[src/rtl/seg_pkg.sv]
// seg_pkg: shared segment-bus constants and types for the display path.
package seg_pkg;
    typedef logic [7:0] seg_byte_t;
    localparam seg_byte_t SEG_BLANK = 8'hFF;
    localparam int SEG_DP_BIT = 0;
    // Segment a..g live on bits 7..1; dp sits on bit 0.
    typedef enum logic [2:0] {
        SEG_G = 3'd1, SEG_F, SEG_E, SEG_D, SEG_C, SEG_B, SEG_A
    } seg_bit_e;
endpackage

[src/rtl/scan_slot_counter.sv]
// scan_slot_counter: slot/digit counters for the scan driver; exposes the
// next-cycle digit and phase so the top can register outputs aligned to state.
module scan_slot_counter #(
    parameter int NUM_DIGITS   = 4,
    parameter int SCAN_DIV     = 100000,
    parameter int BLANK_CYCLES = 1000,
    localparam int CW = $clog2(SCAN_DIV),
    localparam int DW = ($clog2(NUM_DIGITS) > 1) ? $clog2(NUM_DIGITS) : 1
) (
    input  logic          clk,
    input  logic          i_rst_n,
    output logic [DW-1:0] o_dig_nxt,
    output logic          o_show_nxt,
    output logic          o_capture,
    output logic          o_frame_start_nxt
);
    logic [CW-1:0] r_cnt;
    logic [CW-1:0] w_cnt_nxt;
    logic [DW-1:0] r_dig;
    logic          w_wrap;
    always_comb begin
        w_wrap            = r_cnt == CW'(SCAN_DIV - 1);
        w_cnt_nxt         = w_wrap ? '0 : r_cnt + 1'b1;
        o_dig_nxt         = !w_wrap ? r_dig : (r_dig == DW'(NUM_DIGITS - 1)) ? '0 : r_dig + 1'b1;
        o_show_nxt        = w_cnt_nxt >= CW'(BLANK_CYCLES);
        o_capture         = (r_dig == '0) && (r_cnt == CW'(BLANK_CYCLES - 1));
        o_frame_start_nxt = o_capture;
    end
    always_ff @(posedge clk) begin
        if (!i_rst_n) begin
            r_cnt <= '0;
            r_dig <= '0;
        end else begin
            r_cnt <= w_cnt_nxt;
            r_dig <= o_dig_nxt;
        end
    end
endmodule

[src/rtl/seg_scan_driver.sv]
// seg_scan_driver: time-multiplexed common-anode 7-segment scanner with
// per-slot blanking and a frame-coherent shadow of the digit inputs.
module seg_scan_driver
    import seg_pkg::*;
#(
    parameter int NUM_DIGITS   = 4,
    parameter int SCAN_DIV     = 100000,
    parameter int BLANK_CYCLES = 1000,
    localparam int DW = ($clog2(NUM_DIGITS) > 1) ? $clog2(NUM_DIGITS) : 1
) (
    input  logic                    clk,
    input  logic                    I_rst_n,
    input  logic [8*NUM_DIGITS-1:0] I_segs,
    input  logic [NUM_DIGITS-1:0]   I_digit_en,
    output logic [NUM_DIGITS-1:0]   O_an,
    output logic [7:0]              O_seg,
    output logic                    O_frame_start
);
    seg_byte_t             r_shadow [NUM_DIGITS];
    seg_byte_t             w_shadow_nxt [NUM_DIGITS];
    logic [NUM_DIGITS-1:0] r_en;
    logic [NUM_DIGITS-1:0] w_en_nxt;
    logic [DW-1:0]         w_dig_nxt;
    logic                  w_show_nxt;
    logic                  w_capture;
    logic                  w_frame_start_nxt;
    logic                  w_lit;

    scan_slot_counter #(
        .NUM_DIGITS  (NUM_DIGITS),
        .SCAN_DIV    (SCAN_DIV),
        .BLANK_CYCLES(BLANK_CYCLES)
    ) u_cnt (
        .clk              (clk),
        .i_rst_n          (I_rst_n),
        .o_dig_nxt        (w_dig_nxt),
        .o_show_nxt       (w_show_nxt),
        .o_capture        (w_capture),
        .o_frame_start_nxt(w_frame_start_nxt)
    );

    // Outputs use the post-capture shadow so freshly captured data shows at once.
    always_comb begin
        for (int i = 0; i < NUM_DIGITS; i++)
            w_shadow_nxt[i] = w_capture ? I_segs[8*i +: 8] : r_shadow[i];
        w_en_nxt = w_capture ? I_digit_en : r_en;
        w_lit    = w_show_nxt && w_en_nxt[w_dig_nxt];
    end

    always_ff @(posedge clk) begin
        if (!I_rst_n) begin
            r_shadow      <= '{default: SEG_BLANK};
            r_en          <= '0;
            O_an          <= '1;
            O_seg         <= SEG_BLANK;
            O_frame_start <= 1'b0;
        end else begin
            r_shadow      <= w_shadow_nxt;
            r_en          <= w_en_nxt;
            O_an          <= w_lit ? ~(NUM_DIGITS'(1) << w_dig_nxt) : '1;
            O_seg         <= w_lit ? w_shadow_nxt[w_dig_nxt] : SEG_BLANK;
            O_frame_start <= w_frame_start_nxt;
        end
    end
endmodule
[config.mk]
export PLATFORM = ihp-sg13g2
export DESIGN_NAME = seg_scan_driver
export DESIGN_NICKNAME = d
export VERILOG_FILES = /design/src/rtl/seg_pkg.sv /design/src/rtl/scan_slot_counter.sv /design/src/rtl/seg_scan_driver.sv
export SDC_FILE = /design/constraint.sdc
export NUM_CORES = 1
export LEC_CHECK = 0
export BUFFER_PORTS_ARGS = -buffer_cell sg13g2_buf_2
export CAP_MARGIN = 15
export CORE_UTILIZATION = 55
export CTS_CLUSTER_SIZE = 8
export DETAILED_ROUTE_END_ITERATION = 7
export GPL_TIMING_DRIVEN = 0
export HOLD_SLACK_MARGIN = 0.15
export PLACE_DENSITY = 0.78
export SYNTH_ARGS = -nofsm -noshare
export SYNTH_HDL_FRONTEND = slang
export SYNTH_SLANG_ARGS = --single-unit
export TNS_END_PERCENT = 20
[constraint.sdc]
create_clock -name clk -period 2 [get_ports clk]
set_input_delay 0 -clock clk [delete_from_list [all_inputs] [get_ports clk]]
set_output_delay 0 -clock clk [all_outputs]
set_load 0.005 [all_outputs]
[ihp-sg13g2_excerpts/config.mk]
# From ihp-sg13g2/config.mk (excerpt)
# A value set with ?= is a default, which the design's own settings replace.
export DONT_USE_CELLS += \
sg13g2_lgcp_1 \
sg13g2_sighold \
sg13g2_slgcp_1 \
sg13g2_dfrbp_2
export MIN_ROUTING_LAYER    ?= Metal2
export MAX_ROUTING_LAYER    ?= Metal5
[ihp-sg13g2_excerpts/tech.lef]
# From ihp-sg13g2/lef/sg13g2_tech.lef (excerpt)
LAYER Metal1
  TYPE ROUTING ;
  DIRECTION HORIZONTAL ;
  PITCH 0.42 ;
  WIDTH 0.16 ;
END Metal1
LAYER Metal2
  TYPE ROUTING ;
  DIRECTION VERTICAL ;
  PITCH 0.48 ;
  WIDTH 0.20 ;
END Metal2
LAYER Metal3
  TYPE ROUTING ;
  DIRECTION HORIZONTAL ;
  PITCH 0.42 ;
  WIDTH 0.20 ;
END Metal3
LAYER Metal4
  TYPE ROUTING ;
  DIRECTION VERTICAL ;
  PITCH 0.48 ;
  WIDTH 0.20 ;
END Metal4
LAYER Metal5
  TYPE ROUTING ;
  DIRECTION HORIZONTAL ;
  PITCH 0.42 ;
  WIDTH 0.20 ;
END Metal5
# From ihp-sg13g2/lef/sg13g2_stdcell.lef (excerpt)
SITE CoreSite
  CLASS CORE ;
  SIZE 0.48 BY 3.78 ;
END CoreSite
[ihp-sg13g2_excerpts/setRC.tcl]
# From ihp-sg13g2/setRC.tcl (excerpt)
# Resistance in kohm and capacitance in pF, per um of wire. Final timing uses extracted values instead.
set_layer_rc -layer Metal2 -resistance 2.53519E-03 -capacitance 1.69121E-04
set_layer_rc -layer Metal3 -resistance 1.54329E-03 -capacitance 1.82832E-04
set_layer_rc -layer Metal4 -resistance 6.31424E-04 -capacitance 1.66454E-04
set_layer_rc -layer Metal5 -resistance 6.84051E-04 -capacitance 8.57431E-05
set_wire_rc -signal -resistance 2.07259E-03 -capacitance 1.73072E-04
set_wire_rc -clock -resistance 2.48603E-03 -capacitance 1.44812E-04
[ihp-sg13g2_excerpts/cells.lib]
/* An excerpt, not the whole library; the values are those that the flow read. Cells: for some kinds
   of gate, the type with the most instances after synthesis of run 1. Some cells of the worst setup
   path after layout of run 1 are included. Some of that path's arcs have their delay table, in
   full. Where several tables fit an arc's edges, the slowest sets its delay; tables that set no
   delay on this path are left out. Other cells, attributes and tables are omitted. */
/* ihp-sg13g2/lib/sg13g2_stdcell_typ_1p20V_25C.lib */
library (sg13g2_stdcell_typ_1p20V_25C) {
  delay_model : table_lookup;
  capacitive_load_unit (1,pf);
  leakage_power_unit : "1pW";
  time_unit : "1ns";
  voltage_unit : "1V";
  input_threshold_pct_fall : 50;
  input_threshold_pct_rise : 50;
  nom_temperature : 25;
  nom_voltage : 1.2;
  output_threshold_pct_fall : 50;
  output_threshold_pct_rise : 50;
  slew_lower_threshold_pct_fall : 20;
  slew_lower_threshold_pct_rise : 20;
  slew_upper_threshold_pct_fall : 80;
  slew_upper_threshold_pct_rise : 80;
  operating_conditions (sg13g2_stdcell_typ_1p20V_25C) {
    process : 1;
    temperature : 25;
    voltage : 1.2;
  }
  lu_table_template (TIMING_DELAY_7x7ds1) {
    variable_1 : input_net_transition;
    variable_2 : total_output_net_capacitance;
  }
  cell (sg13g2_a22oi_1) {
    area : 10.8486;
    pin (Y) {
      direction : "output";
      function : "!((A1*A2)+(B1*B2))";
      timing () {
        related_pin : "A2";
        timing_sense : negative_unate;
        timing_type : combinational;
        when : "(A1 * B1)";
        cell_rise (TIMING_DELAY_7x7ds1) {
          index_1 ("0.0186, 0.0966, 0.174, 0.3294, 0.6408, 1.263, 2.5074");
          index_2 ("0.001, 0.0234, 0.039, 0.0648, 0.108, 0.18, 0.3");
          values ( \
            "0.0613914, 0.19217, 0.281642, 0.430346, 0.678371, 1.09188, 1.78201", \
            "0.0914372, 0.225951, 0.315976, 0.46448, 0.713476, 1.12657, 1.81727", \
            "0.110246, 0.254308, 0.345001, 0.493732, 0.742196, 1.15669, 1.84546", \
            "0.135567, 0.304329, 0.400462, 0.552075, 0.801306, 1.21529, 1.90483", \
            "0.166234, 0.383976, 0.495571, 0.660718, 0.918833, 1.33579, 2.02576", \
            "0.19977, 0.497113, 0.636707, 0.833165, 1.12242, 1.56313, 2.26241", \
            "0.24372, 0.647254, 0.836079, 1.09066, 1.4424, 1.95054, 2.70573" \
          );
        }
      }
    }
    pin (A1) {
      direction : "input";
      capacitance : 0.00310361;
    }
    pin (A2) {
      direction : "input";
      capacitance : 0.00309569;
    }
    pin (B1) {
      direction : "input";
      capacitance : 0.00303787;
    }
    pin (B2) {
      direction : "input";
      capacitance : 0.00301539;
    }
  }
  cell (sg13g2_dfrbpq_1) {
    area : 48.9888;
    cell_leakage_power : 510.516;
    pin (Q) {
      direction : "output";
      function : "IQ";
    }
    pin (CLK) {
      direction : "input";
      capacitance : 0.00276968;
    }
    pin (D) {
      direction : "input";
      capacitance : 0.00141962;
    }
    pin (RESET_B) {
      direction : "input";
      capacitance : 0.00508666;
    }
    ff (IQ,IQN) {
      clear : "RESET_B'";
      clocked_on : "CLK";
      next_state : "D";
    }
  }
  cell (sg13g2_mux2_1) {
    area : 18.144;
    cell_leakage_power : 246.339;
    pin (X) {
      direction : "output";
      function : "(!S*A0)+(S*A1)";
      timing () {
        related_pin : "S";
        timing_sense : positive_unate;
        timing_type : combinational;
        when : "(!A0 * A1)";
        cell_fall (TIMING_DELAY_7x7ds1) {
          index_1 ("0.0186, 0.0966, 0.174, 0.3294, 0.6408, 1.263, 2.5074");
          index_2 ("0.001, 0.0234, 0.039, 0.0648, 0.108, 0.18, 0.3");
          values ( \
            "0.108231, 0.174103, 0.210186, 0.268315, 0.364718, 0.52482, 0.791297", \
            "0.13872, 0.20482, 0.241274, 0.299409, 0.395742, 0.555853, 0.822246", \
            "0.160688, 0.228133, 0.264794, 0.323126, 0.419581, 0.579726, 0.846489", \
            "0.194421, 0.265247, 0.302119, 0.360774, 0.4575, 0.617735, 0.884337", \
            "0.242293, 0.319649, 0.357619, 0.416473, 0.513441, 0.673999, 0.940927", \
            "0.305747, 0.394415, 0.434667, 0.494957, 0.591891, 0.752426, 1.01931", \
            "0.392534, 0.498699, 0.543199, 0.606752, 0.705641, 0.86717, 1.13446" \
          );
        }
      }
    }
    pin (A0) {
      direction : "input";
      capacitance : 0.00278055;
    }
    pin (A1) {
      direction : "input";
      capacitance : 0.00288461;
    }
    pin (S) {
      direction : "input";
      capacitance : 0.00505031;
    }
  }
  cell (sg13g2_nand3_1) {
    area : 9.072;
    cell_leakage_power : 87.1848;
    pin (Y) {
      direction : "output";
      function : "!(A*B*C)";
    }
    pin (A) {
      direction : "input";
      capacitance : 0.00287977;
    }
    pin (B) {
      direction : "input";
      capacitance : 0.00300949;
    }
    pin (C) {
      direction : "input";
      capacitance : 0.00297917;
    }
  }
  cell (sg13g2_nor2_1) {
    area : 7.2576;
    cell_leakage_power : 82.9235;
    pin (Y) {
      direction : "output";
      function : "!(A+B)";
    }
    pin (A) {
      direction : "input";
      capacitance : 0.00304068;
    }
    pin (B) {
      direction : "input";
      capacitance : 0.00291906;
    }
  }
  cell (sg13g2_or2_1) {
    area : 9.072;
    cell_leakage_power : 114.895;
    pin (X) {
      direction : "output";
      function : "(A+B)";
    }
    pin (A) {
      direction : "input";
      capacitance : 0.00246875;
    }
    pin (B) {
      direction : "input";
      capacitance : 0.00229712;
    }
  }
}
**Cells and area after synthesis of run 1, for the excerpt's cell types**

Cells by type:

| cell | number | area (um2) |
|---|---|---|
| mux2_1 | 69 | 1251.9 |
| dfrbpq_1 | 68 | 3331.2 |
| or2_1 | 37 | 335.7 |
| nor2_1 | 26 | 188.7 |
| nand3_1 | 17 | 154.2 |
| a22oi_1 | 14 | 151.9 |
| other types (23) | 96 | 1037.8 |
| total | 327 | 6451.5 |

**Worst setup path after layout of run 1, arc by arc**

With extracted wires. A load is pins plus wire; the timer also models wire resistance, so a delay can differ from the table's value at that load.

- Path kind: register to register
- Launch clock arrival: 0.3340 ns

Arc by arc:

| cell | timing arc | transitions | input wire delay (ns) | slew at the input (ns) | fanout | load (pF) | cell delay (ns) |
|---|---|---|---|---|---|---|---|
| dfrbpq_1 | CLK->Q | rise->rise | 0.0000 | 0.0336 | 4 | 0.0266 | 0.2378 |
| nand4_1 | B->Y | rise->fall | 0.0002 | 0.1139 | 3 | 0.0137 | 0.2070 |
| nor2_2 | B->Y | fall->rise | 0.0001 | 0.1838 | 4 | 0.0227 | 0.1611 |
| nand3_1 | B->Y | rise->fall | 0.0003 | 0.1355 | 1 | 0.0043 | 0.1102 |
| buf_1 | A->X | fall->fall | 0.0000 | 0.0806 | 2 | 0.0106 | 0.1029 |
| buf_1 | A->X | fall->fall | 0.0001 | 0.0428 | 8 | 0.0464 | 0.1692 |
| buf_1 | A->X | fall->fall | 0.0011 | 0.1482 | 3 | 0.0202 | 0.1481 |
| buf_1 | A->X | fall->fall | 0.0000 | 0.0727 | 8 | 0.0595 | 0.2116 |
| mux2_1 | S->X | fall->fall | 0.0008 | 0.1879 | 1 | 0.0098 | 0.1902 |
| a22oi_1 | A2->Y | fall->rise | 0.0002 | 0.0535 | 1 | 0.0118 | 0.1386 |
| nand3_1 | B->Y | rise->fall | 0.0002 | 0.1419 | 1 | 0.0022 | 0.0972 |

- Arrival: 2.1109 ns
- Required time: 2.2079 ns
- Slack: 0.0970 ns

==> impl_metrics.ini, run 1 <==
[status]
status = finished with violations
failed_checks = max-fanout violations

[detailed_routing]
drtIter0Drc = 289
first_pass_iters = 4
wl_metal4_um = 336
via_count = 2913
drc_errors = 0
dr.max_layer_used = Metal4
route.metal3.wl_mm = 5.29
viasPerCell = 5.48
wl_metal2_mm = 7.00
routedWlPerCell_um = 23.7
ant_nets = 0
totalWireLength_mm = 12.6

[global_route]
grt_max_degree = 17
grt_pass1_wl_mm = 19.7
overflow = 0
track_usage = 0.0882
grt_pass1_vias = 2958
antenna_found_initial = 0

[power_and_ir_drop]
p_sw_frac = 0.157
power.density_mw_per_mm2 = 326
p_sw_mw = 0.446
power_leakage_nw = 232
comb_power_share = 0.038
clkPwrFrac = 0.357
peakVddDrop_mv = 4.75
p_int_mw = 2.40
power.share.sequential = 0.604

[timing]
setup_violations = 0
hold_viol_final = 0
fin_crit_sh = 0.951
fmax_mhz = 525
slew_violations = 0
finalClockSkew_ns = 0.00522
drv_fanout = 1
rsz0062_at_grt = false
timing.slew.headroom = 0.837
worstMarginPinSlew_ns = 0.410
finalCriticalPeriod_ns = 1.90

[logic_synthesis]
ys_seq_area_frac = 0.516
ys_warn_count = 1
syn_avg_cell_area_um2 = 19.7
synth.distinct_cells = 29
ys.flop_type = dfrbpq_1
synth.ff_latch_count = 68
netlist_area_mm2 = 0.00645
synthCells = 327

[critical_path]
crit_path_end_kind = register
crit_path_max_fanout = 8
crit_slowest_cell = dfrbpq_1
slowest_delay_ns = 0.24
cpMostUsedCell = buf_1
worstPathArrival_ns = 2.11
worst_ep_required_time_ns = 2.21
path_buf_inv = 4
cp_top_family = buffers and inverters
worstPathCellList = nand4_1, nor2_2, nand3_1, buf_1, buf_1, buf_1, buf_1, mux2_1, a22oi_1, nand3_1
critPathKind = reg -> reg
start_kind = register

[placed_design]
placed_cells = 461
dp_hpwl_mm = 9.15
place_area_mm2 = 0.00752
finalWeightedCongestion = 0.471
io_buffers = 50

[clock_tree]
clockBufferDepth = 2
htreeDepth = 4
clkSinkCount = 68
cts_tree = done
path_clk_slew_ns = 0.03
cts-root-buf = buf_4
clock_latency_ns = 0.34
cts_buffers = 17

[final_layout]
stdcell_area_mm2 = 0.00872
diodes = 0
instances_no_fill = 532
layout-drive-gt1-share = 0.167
areaGrowthSynthToFinish_pct = 35.2
fin_nets = 560
fill_cells = 490

[flow_run]
maxCapViolCount = 0

[die]
fp-row-count = 28
die_h_um = 143
n_tap_cell = 0
die_w_um = 143
core_area_mm2 = 0.0114
dieArea_mm2 = 0.0205
num_io_pins = 51
start_util = 0.564

[min_path]
hp-class = in -> reg
-- placed cells by master (no fill, tap or decap), types with 4 or more instances in the layout --
master	instances
tiehi	68
mux2_1	68
dfrbpq_1	64
buf_2	56
or2_1	37
dlygate4sd3_1	37
buf_1	28
nor2_1	24
inv_1	21
buf_8	19
nand3_1	17
a22oi_1	14
nand2_1	11
xnor2_1	11
nand4_1	6
and2_1	6
xor2_1	6
buf_4	4
nor3_1	4
dfrbpq_2	4
-- worst min-delay path, stage by stage --
cell           delay, ns
dlygate4sd3_1       0.36
buf_2               0.10
and2_1              0.07
-- state kept, by name, summed over array words and instances (netlist names) --
name and cells:
O_frame_start 1, u_cnt.r_cnt 17, O_seg 8, u_cnt.r_dig 2, r_shadow 32, O_an 4, r_en 4
-- Yosys cell counts, drive strengths merged (2+ instances only) --
| library cell | instances | area (um2) |
|---|---|---|
| a21oi | 3 | 27.2 |
| a22oi | 14 | 152 |
| and2 | 6 | 54.4 |
| and4 | 3 | 43.5 |
| buf | 18 | 147 |
| dfrbpq | 68 | 3330 |
| inv | 9 | 49.0 |
| mux2 | 69 | 1250 |
| mux4 | 3 | 114 |
| nand2 | 11 | 79.8 |
| nand2b | 2 | 18.1 |
| nand3 | 17 | 154 |
| nand4 | 6 | 65.3 |
| nor2 | 26 | 189 |
| nor3 | 5 | 45.4 |
| nor4 | 2 | 21.8 |
| o21ai | 3 | 27.2 |
| or2 | 37 | 336 |
| or4 | 2 | 29.0 |
| xnor2 | 11 | 160 |
| xor2 | 6 | 87.1 |
-- area by class of cell --
cell class / count / area, um2 / share of cell area
flip-flops and latches: 68 / 3340 / 0.383
multi-input cells: 231 / 2960 / 0.339
repair buffers: 111 / 1300 / 0.149
tie cells: 68 / 494 / 0.0566
clock buffers: 17 / 392 / 0.0449
plain buffers: 16 / 132 / 0.0152
clock inverters: 12 / 65.3 / 0.00749
inverters: 9 / 49.0 / 0.00562
-- kinds of logic (layout without fill, tap and decap cells) --
| logic type | Yosys count | count (layout) | share of synthesized area |
|---|---|---|---|
| AO/OA/AOI/OAI | 21 | 21 | 0.0342 |
| XOR/XNOR | 17 | 17 | 0.0382 |
| buffers and inverters | 27 | 165 | 0.0304 |
| flip-flops | 68 | 68 | 0.516 |
| multiplexers | 72 | 72 | 0.212 |
| other | 1 | 68 | 0.00112 |
| AND/OR/NAND/NOR | 121 | 121 | 0.168 |
-- final timing paths --
| check | from | endpoint | slack, ns | cells after the start |
|---|---|---|---|---|
| worst max-delay path | u_cnt.r_cnt[3] | O_seg[6] | 0.1 | 10 |
| worst min-delay path | I_rst_n | u_cnt.r_cnt[14] | 0.23 | 3 |
| worst max register to register | u_cnt.r_cnt[3] | O_seg[6] | 0.1 | 10 |
| worst min register to register | u_cnt.r_cnt[0] | u_cnt.r_cnt[0] | 0.32 | 1 |
-- power groups by stage --
stage / registers [mW] / clock network, mW / logic (mW)
6_report: 1.72 / 1.02 / 0.109
5_1_grt: 1.72 / 1.10 / 0.119
4_1_cts: 1.72 / 1.04 / 0.105
3_5_place_dp: 1.74 / 0 / 0.0608
3_3_place_gp: 1.74 / 0 / 0.0561
2_1_floorplan: 1.74 / 0 / 0.0249
-- per-stage QoR --
| stage | TNS, ns | utilization | setup slack (ns) | power [mW] | hold slack (ns) |
|---|---|---|---|---|---|
| 5_1_grt | 0 | 0.763 | 0.00356 | 2.94 | 0.208 |
| 4_1_cts | 0 | 0.757 | 0.0151 | 2.86 | 0.217 |
| 3_5_place_dp | -5.20 | 0.657 | -0.390 | 1.80 | 0.196 |
| 3_3_place_gp | 0 | 0.647 | 0.0192 | 1.79 | 0.192 |
| 2_1_floorplan | 0 | - | 0.338 | 1.76 | 0.0865 |
| 6_report | 0 | 0.763 | 0.0970 | 2.85 | 0.231 |
-- per-layer routing --
layer   vias to the layer above  GRT usage
Metal1                     1535          -
Metal4                        0   0.000908
Metal3                       60      0.130
Metal5                        -          0
Metal2                     1318      0.234
-- what timing repair did --
item                                    4_1_cts  5_1_grt
hold endpoints to repair                     56        0
pin swaps                                     2        4
setup buffers                                 6        2
hold buffers                                 37        0
endpoints found under the setup margin       36       12
gates resized for setup                      10       14
Power figures use the tool's default switching activity.
==> run 2: changes to the inputs <==
--- a/config.mk
+++ b/config.mk
@@ -7,6 +7,7 @@
 export LEC_CHECK = 0
 export BUFFER_PORTS_ARGS = -buffer_cell sg13g2_buf_2
 export CAP_MARGIN = 15
+export CORE_MARGIN = 24
 export CORE_UTILIZATION = 55
 export CTS_CLUSTER_SIZE = 8
 export DETAILED_ROUTE_END_ITERATION = 7
==> run 2 against run 1 <==
The flow still finishes with violations (max-fanout violations). Register-to-register slack got worse by 0.04 ns. Setup slack got worse by 0.037 ns. Non-clock buffer count increased by 5. Sequential share of layout area decreased by 0.082 points. Maximum frequency decreased by 1.9%. Critical endpoint is now O_an[3]. Largest power group unchanged.
==> impl_metrics.ini, run 2 (synthesized netlist as in run 1, its figures left out) <==
[status]
status = finished with violations
failed_checks = max-fanout violations

[detailed_routing]
via_count = 2929
drtIter0Drc = 217
first_pass_iters = 4
routedWlPerCell_um = 23.9
ant_nets = 0
totalWireLength_mm = 12.8
viasPerCell = 5.45
wl_metal2_mm = 6.71
wl_metal4_um = 850
drc_errors = 0
route.metal3.wl_mm = 5.25

[timing]
timing.slew.headroom = 0.843
worstMarginPinSlew_ns = 0.393
finalCriticalPeriod_ns = 1.94
fin_crit_sh = 0.970
finalClockSkew_ns = 0.00539
hold_viol_final = 0
slew_violations = 0
fmax_mhz = 516
fin_ws_ns = 0.0604
setup_tns_ns = 0
drv_fanout = 1
setup_violations = 0

[die]
num_io_pins = 51
fp-row-count = 28
start_util = 0.564
die_w_um = 156
core_area_mm2 = 0.0114
n_tap_cell = 0
die_h_um = 156
dieArea_mm2 = 0.0244

[final_layout]
layout-drive-gt1-share = 0.168
fin_nets = 565
postLayoutCoreUtil = 0.765
regMostFlops = r_shadow
largest_reg_flops = 32
final_cell_mix = 69 x mux2_1, 68 x tiehi, 63 x dfrbpq_1, 57 x buf_2
top_regs = r_shadow (32), u_cnt.r_cnt (17), O_seg (8)
diodes = 0
layout_commonest_cell = mux2_1
areaGrowthSynthToFinish_pct = 35.6

[critical_path]
crit_slowest_cell = a221oi_1
r2r-start = u_cnt.r_cnt[13]
crit_start = u_cnt.r_cnt[13]
start_kind = register
worstPathCellList = or4_1, or4_1, or2_1, buf_4, mux4_1, mux2_1, a221oi_1, buf_1, buf_1, buf_1, buf_1, nand3b_1
worstPathArrival_ns = 2.15
slowest_delay_ns = 0.25
critPathKind = reg -> reg
crit_path_end_kind = register
worst_ep_required_time_ns = 2.21
cpMostUsedCell = buf_1
crit_path_max_fanout = 6

[global_route]
grt_max_degree = 17
overflow = 0
antenna_found_initial = 0
grt_pass1_vias = 3012
grt_pass1_wl_mm = 19.7
track_usage = 0.0737

[clock_tree]
cts_tree = done
path_clk_slew_ns = 0.03
cts_buffers = 17
clockBufferDepth = 2
clkSinkCount = 68
clock_latency_ns = 0.33
htreeDepth = 4
cts-root-buf = buf_4

[placed_design]
finalWeightedCongestion = 0.524
io_buffers = 50
dp_hpwl_mm = 9.42
preCtsSetupSlack_ns = -0.371

[flow_run]
maxCapViolCount = 0

[min_path]
hp-class = in -> reg
hold_start = I_rst_n

[power_and_ir_drop]
peakVddDrop_mv = 4.63
power_leakage_nw = 237
power.density_mw_per_mm2 = 325
[run 2: layout make-up]
cell class / instances / area (um2)
repair buffers: 117 / 1340
inverters: 9 / 49.0
clock inverters: 12 / 65.3
clock buffers: 17 / 392
fillers: 462 / 2680
tie cells: 68 / 494
multi-input cells: 231 / 2950
plain buffers: 15 / 123
flip-flops and latches: 68 / 3340
[run 2: power breakdown]
group          internal (mW)  total (mW)  switching, mW
registers               1.72        1.72        0.00338
logic                 0.0630       0.107         0.0441
clock network          0.620        1.01          0.391
total                   2.40        2.84          0.439
[run 2: final timing paths]
kind | slack (ns) | endpoint | cells past startpoint
setup / recovery | 0.06 | O_an[3] | 12
hold / removal | 0.25 | u_cnt.r_cnt[12] | 3
setup reg to reg | 0.06 | O_an[3] | 12
hold reg to reg | 0.31 | u_cnt.r_cnt[0] | 1
[run 2: per-layer routing]
metal / part of all wire / GRT usage
Metal2: 0.52 / 0.195
Metal3: 0.41 / 0.109
Metal4: 0.066 / 0.00132
Metal5: 0.0010 / 0
[run 2: through the flow]
stage	instances	cell area, um2	hold WS, ns	power (mW)
after floorplan	394	6940	0.0865	1.76
after global placement	444	7390	0.194	1.79
after detailed placement	461	7520	0.194	1.80
after CTS	532	8670	0.219	2.85
after global routing	537	8750	0.234	2.92
final	537	8750	0.248	2.84
[run 2: repair_timing]
action / 4_1_cts / 5_1_grt
endpoints found under the setup margin: 36 / 17
pin swaps: 2 / 6
setup buffers: 5 / 8
resized for setup: 12 / 12
endpoints found under the hold margin: 55 / 0
hold buffers: 37 / 0
[run 2: worst max-delay path: cells and delay by family, from the launching register on]
family,cells,cell delay (ns)
muxes,2,0.30
buffers and inverters,5,0.43
AOI/OAI and AO/OA,1,0.25
DFF,1,0.21
and+or+nand+nor,4,0.62
==> run 3: changes to the inputs <==
--- a/config.mk
+++ b/config.mk
@@ -8,12 +8,12 @@
 export BUFFER_PORTS_ARGS = -buffer_cell sg13g2_buf_2
 export CAP_MARGIN = 15
 export CORE_MARGIN = 24
-export CORE_UTILIZATION = 55
+export CORE_UTILIZATION = 45
 export CTS_CLUSTER_SIZE = 8
 export DETAILED_ROUTE_END_ITERATION = 7
 export GPL_TIMING_DRIVEN = 0
 export HOLD_SLACK_MARGIN = 0.15
-export PLACE_DENSITY = 0.78
+export PLACE_DENSITY = 0.66
 export SYNTH_ARGS = -nofsm -noshare
 export SYNTH_HDL_FRONTEND = slang
 export SYNTH_SLANG_ARGS = --single-unit
==> run 3 against run 2 <==
Power down 0.21%. The flow still finishes with violations (max-fanout violations). Final area unchanged. Die area up 15%. Flip-flop and latch count unchanged. Clock-buffer cell count unchanged. Sequential share of layout area about the same. Register-to-register slack better by 0.05 ns. Critical path depth up 1.
==> impl_metrics.ini, run 3 (synthesized netlist as in run 1, its figures left out) <==
[status]
status = finished with violations
failed_checks = max-fanout violations

[die]
die_w_um = 168
n_tap_cell = 0
fp-row-count = 31
core_area_mm2 = 0.0140
dieArea_mm2 = 0.0281
die_h_um = 168
start_util = 0.461
num_io_pins = 51

[timing]
hold_viol_final = 0
worstMarginPinSlew_ns = 0.400
finalClockSkew_ns = 0.0109
fin_crit_sh = 0.942
finalCriticalPeriod_ns = 1.88
setup_violations = 0
fmax_mhz = 531
rsz0062_at_grt = false
fin_ws_ns = 0.115
slew_violations = 0
drv_fanout = 1
timing.slew.headroom = 0.840

[global_route]
overflow = 0
antenna_found_initial = 0
track_usage = 0.0618
grt_pass1_vias = 2987
grt_max_degree = 17
grt_pass1_wl_mm = 19.7

[critical_path]
crit_path_end_kind = register
crit_path_max_fanout = 8
start_kind = register
reg2reg_depth = 13
critPathKind = reg -> reg
r2r-end = O_an[3]
worstPathArrival_ns = 2.10
rrSetupSlack_ns = 0.12
worst_ep_required_time_ns = 2.21
r2r-start = u_cnt.r_dig[1]

[clock_tree]
clock_latency_ns = 0.34
htreeDepth = 4
clockBufferDepth = 2
cts_tree = done
cts-root-buf = buf_4
path_clk_slew_ns = 0.03
clkSinkCount = 68
cts_buffers = 17

[placed_design]
place_area_mm2 = 0.00752
io_buffers = 50
finalWeightedCongestion = 0.498
dp_hpwl_mm = 9.58
preCtsSetupSlack_ns = -0.416

[detailed_routing]
first_pass_iters = 4
drtIter0Drc = 111
viasPerCell = 5.34
drc_errors = 0
routedWlPerCell_um = 23.6
ant_nets = 0
totalWireLength_mm = 12.6
via_count = 2863

[final_layout]
top_regs = r_shadow (32), u_cnt.r_cnt (17), O_seg (8)
fin_nets = 564
diodes = 0
regMostFlops = r_shadow
stdcell_area_mm2 = 0.00875
layout-drive-gt1-share = 0.166
areaGrowthSynthToFinish_pct = 35.6
final_cell_mix = 68 x tiehi, 68 x mux2_1, 64 x dfrbpq_1, 57 x buf_2
largest_reg_flops = 32

[power_and_ir_drop]
peakVddDrop_mv = 8.02
power.density_mw_per_mm2 = 324
power_leakage_nw = 388

[min_path]
hold_start = I_rst_n
hold_depth = 3
hold_end = u_cnt.r_cnt[12]
hp-class = in -> reg

[flow_run]
maxCapViolCount = 0
[run 3: cell types whose count changed in the layout (fill, tap and decap cells not counted)]
cell / before / now
and2_2: 1 / 0
and2_1: 5 / 6
mux2_2: 0 / 1
dfrbpq_1: 63 / 64
mux2_1: 69 / 68
buf_4: 5 / 4
buf_1: 32 / 31
buf_8: 18 / 19
dfrbpq_2: 5 / 4
[run 3: where the power goes]
group          switching, mW  internal, mW
Combinational         0.0431        0.0630
Clock                  0.386         0.620
Sequential           0.00314          1.72
Total                  0.432          2.40
[run 3: cell type report]
| class | count | area, um2 |
|---|---|---|
| clock buffer | 17 | 392 |
| buffer | 16 | 132 |
| sequential | 68 | 3340 |
| tie | 68 | 494 |
| fill | 719 | 5260 |
| clock inverter | 12 | 65.3 |
| timing repair buffer | 115 | 1330 |
| multi-input combinational | 231 | 2950 |
| inverter | 9 | 49.0 |
[run 3: layer usage]
metal | vias up | global-route usage | share of wire | wire, um
Metal4 | 0 | 0 | 0.023 | 296
Metal1 | 1545 | - | - | -
Metal2 | 1266 | 0.157 | 0.55 | 6980
Metal5 | - | 0 | 0 | 0
Metal3 | 52 | 0.0965 | 0.42 | 5350
[run 3: critical path, cell delays in order, from the launching register on]
cell and delay, ns:
dfrbpq_2 0.20, buf_8 0.09, nor4_2 0.15, and4_1 0.20, and2_1 0.09, buf_2 0.10
buf_8 0.10, mux4_1 0.13, mux2_1 0.12, a221oi_1 0.21, buf_1 0.12, buf_1 0.07
buf_1 0.09, nand3b_1 0.08
[run 3: stage by stage]
| step | hold WS (ns) | cells | util | total power [mW] | setup TNS (ns) |
|---|---|---|---|---|---|
| 3_5_place_dp | 0.202 | 461 | 0.537 | 1.80 | -5.83 |
| 3_3_place_gp | 0.201 | 444 | 0.528 | 1.79 | 0 |
| 4_1_cts | 0.221 | 531 | 0.618 | 2.86 | 0 |
| 5_1_grt | 0.210 | 536 | 0.625 | 2.92 | 0 |
| 2_1_floorplan | 0.0865 | 394 | - | 1.76 | 0 |
| 6_report | 0.238 | 536 | 0.625 | 2.83 | 0 |
[run 3: worst max-delay path by stage]
stage / startpoint / endpoint / depth (start not counted)
floorplan: u_cnt.r_dig[1] / O_seg[0] / 10
global placement: u_cnt.r_dig[1] / O_seg[2] / 10
finish: u_cnt.r_dig[1] / O_an[3] / 13
CTS: u_cnt.r_dig[1] / O_seg[2] / 13
detailed placement: u_cnt.r_dig[1] / O_seg[2] / 13
global route: u_cnt.r_dig[1] / O_seg[6] / 12
[run 3: timing repair]
action                                 4_1_cts  5_1_grt
setup endpoints to repair                   36       18
endpoints found under the hold margin       53        0
hold buffers                                37        0
gates resized for setup                     11       12
setup buffers                                4        7
pin swaps                                    2        4
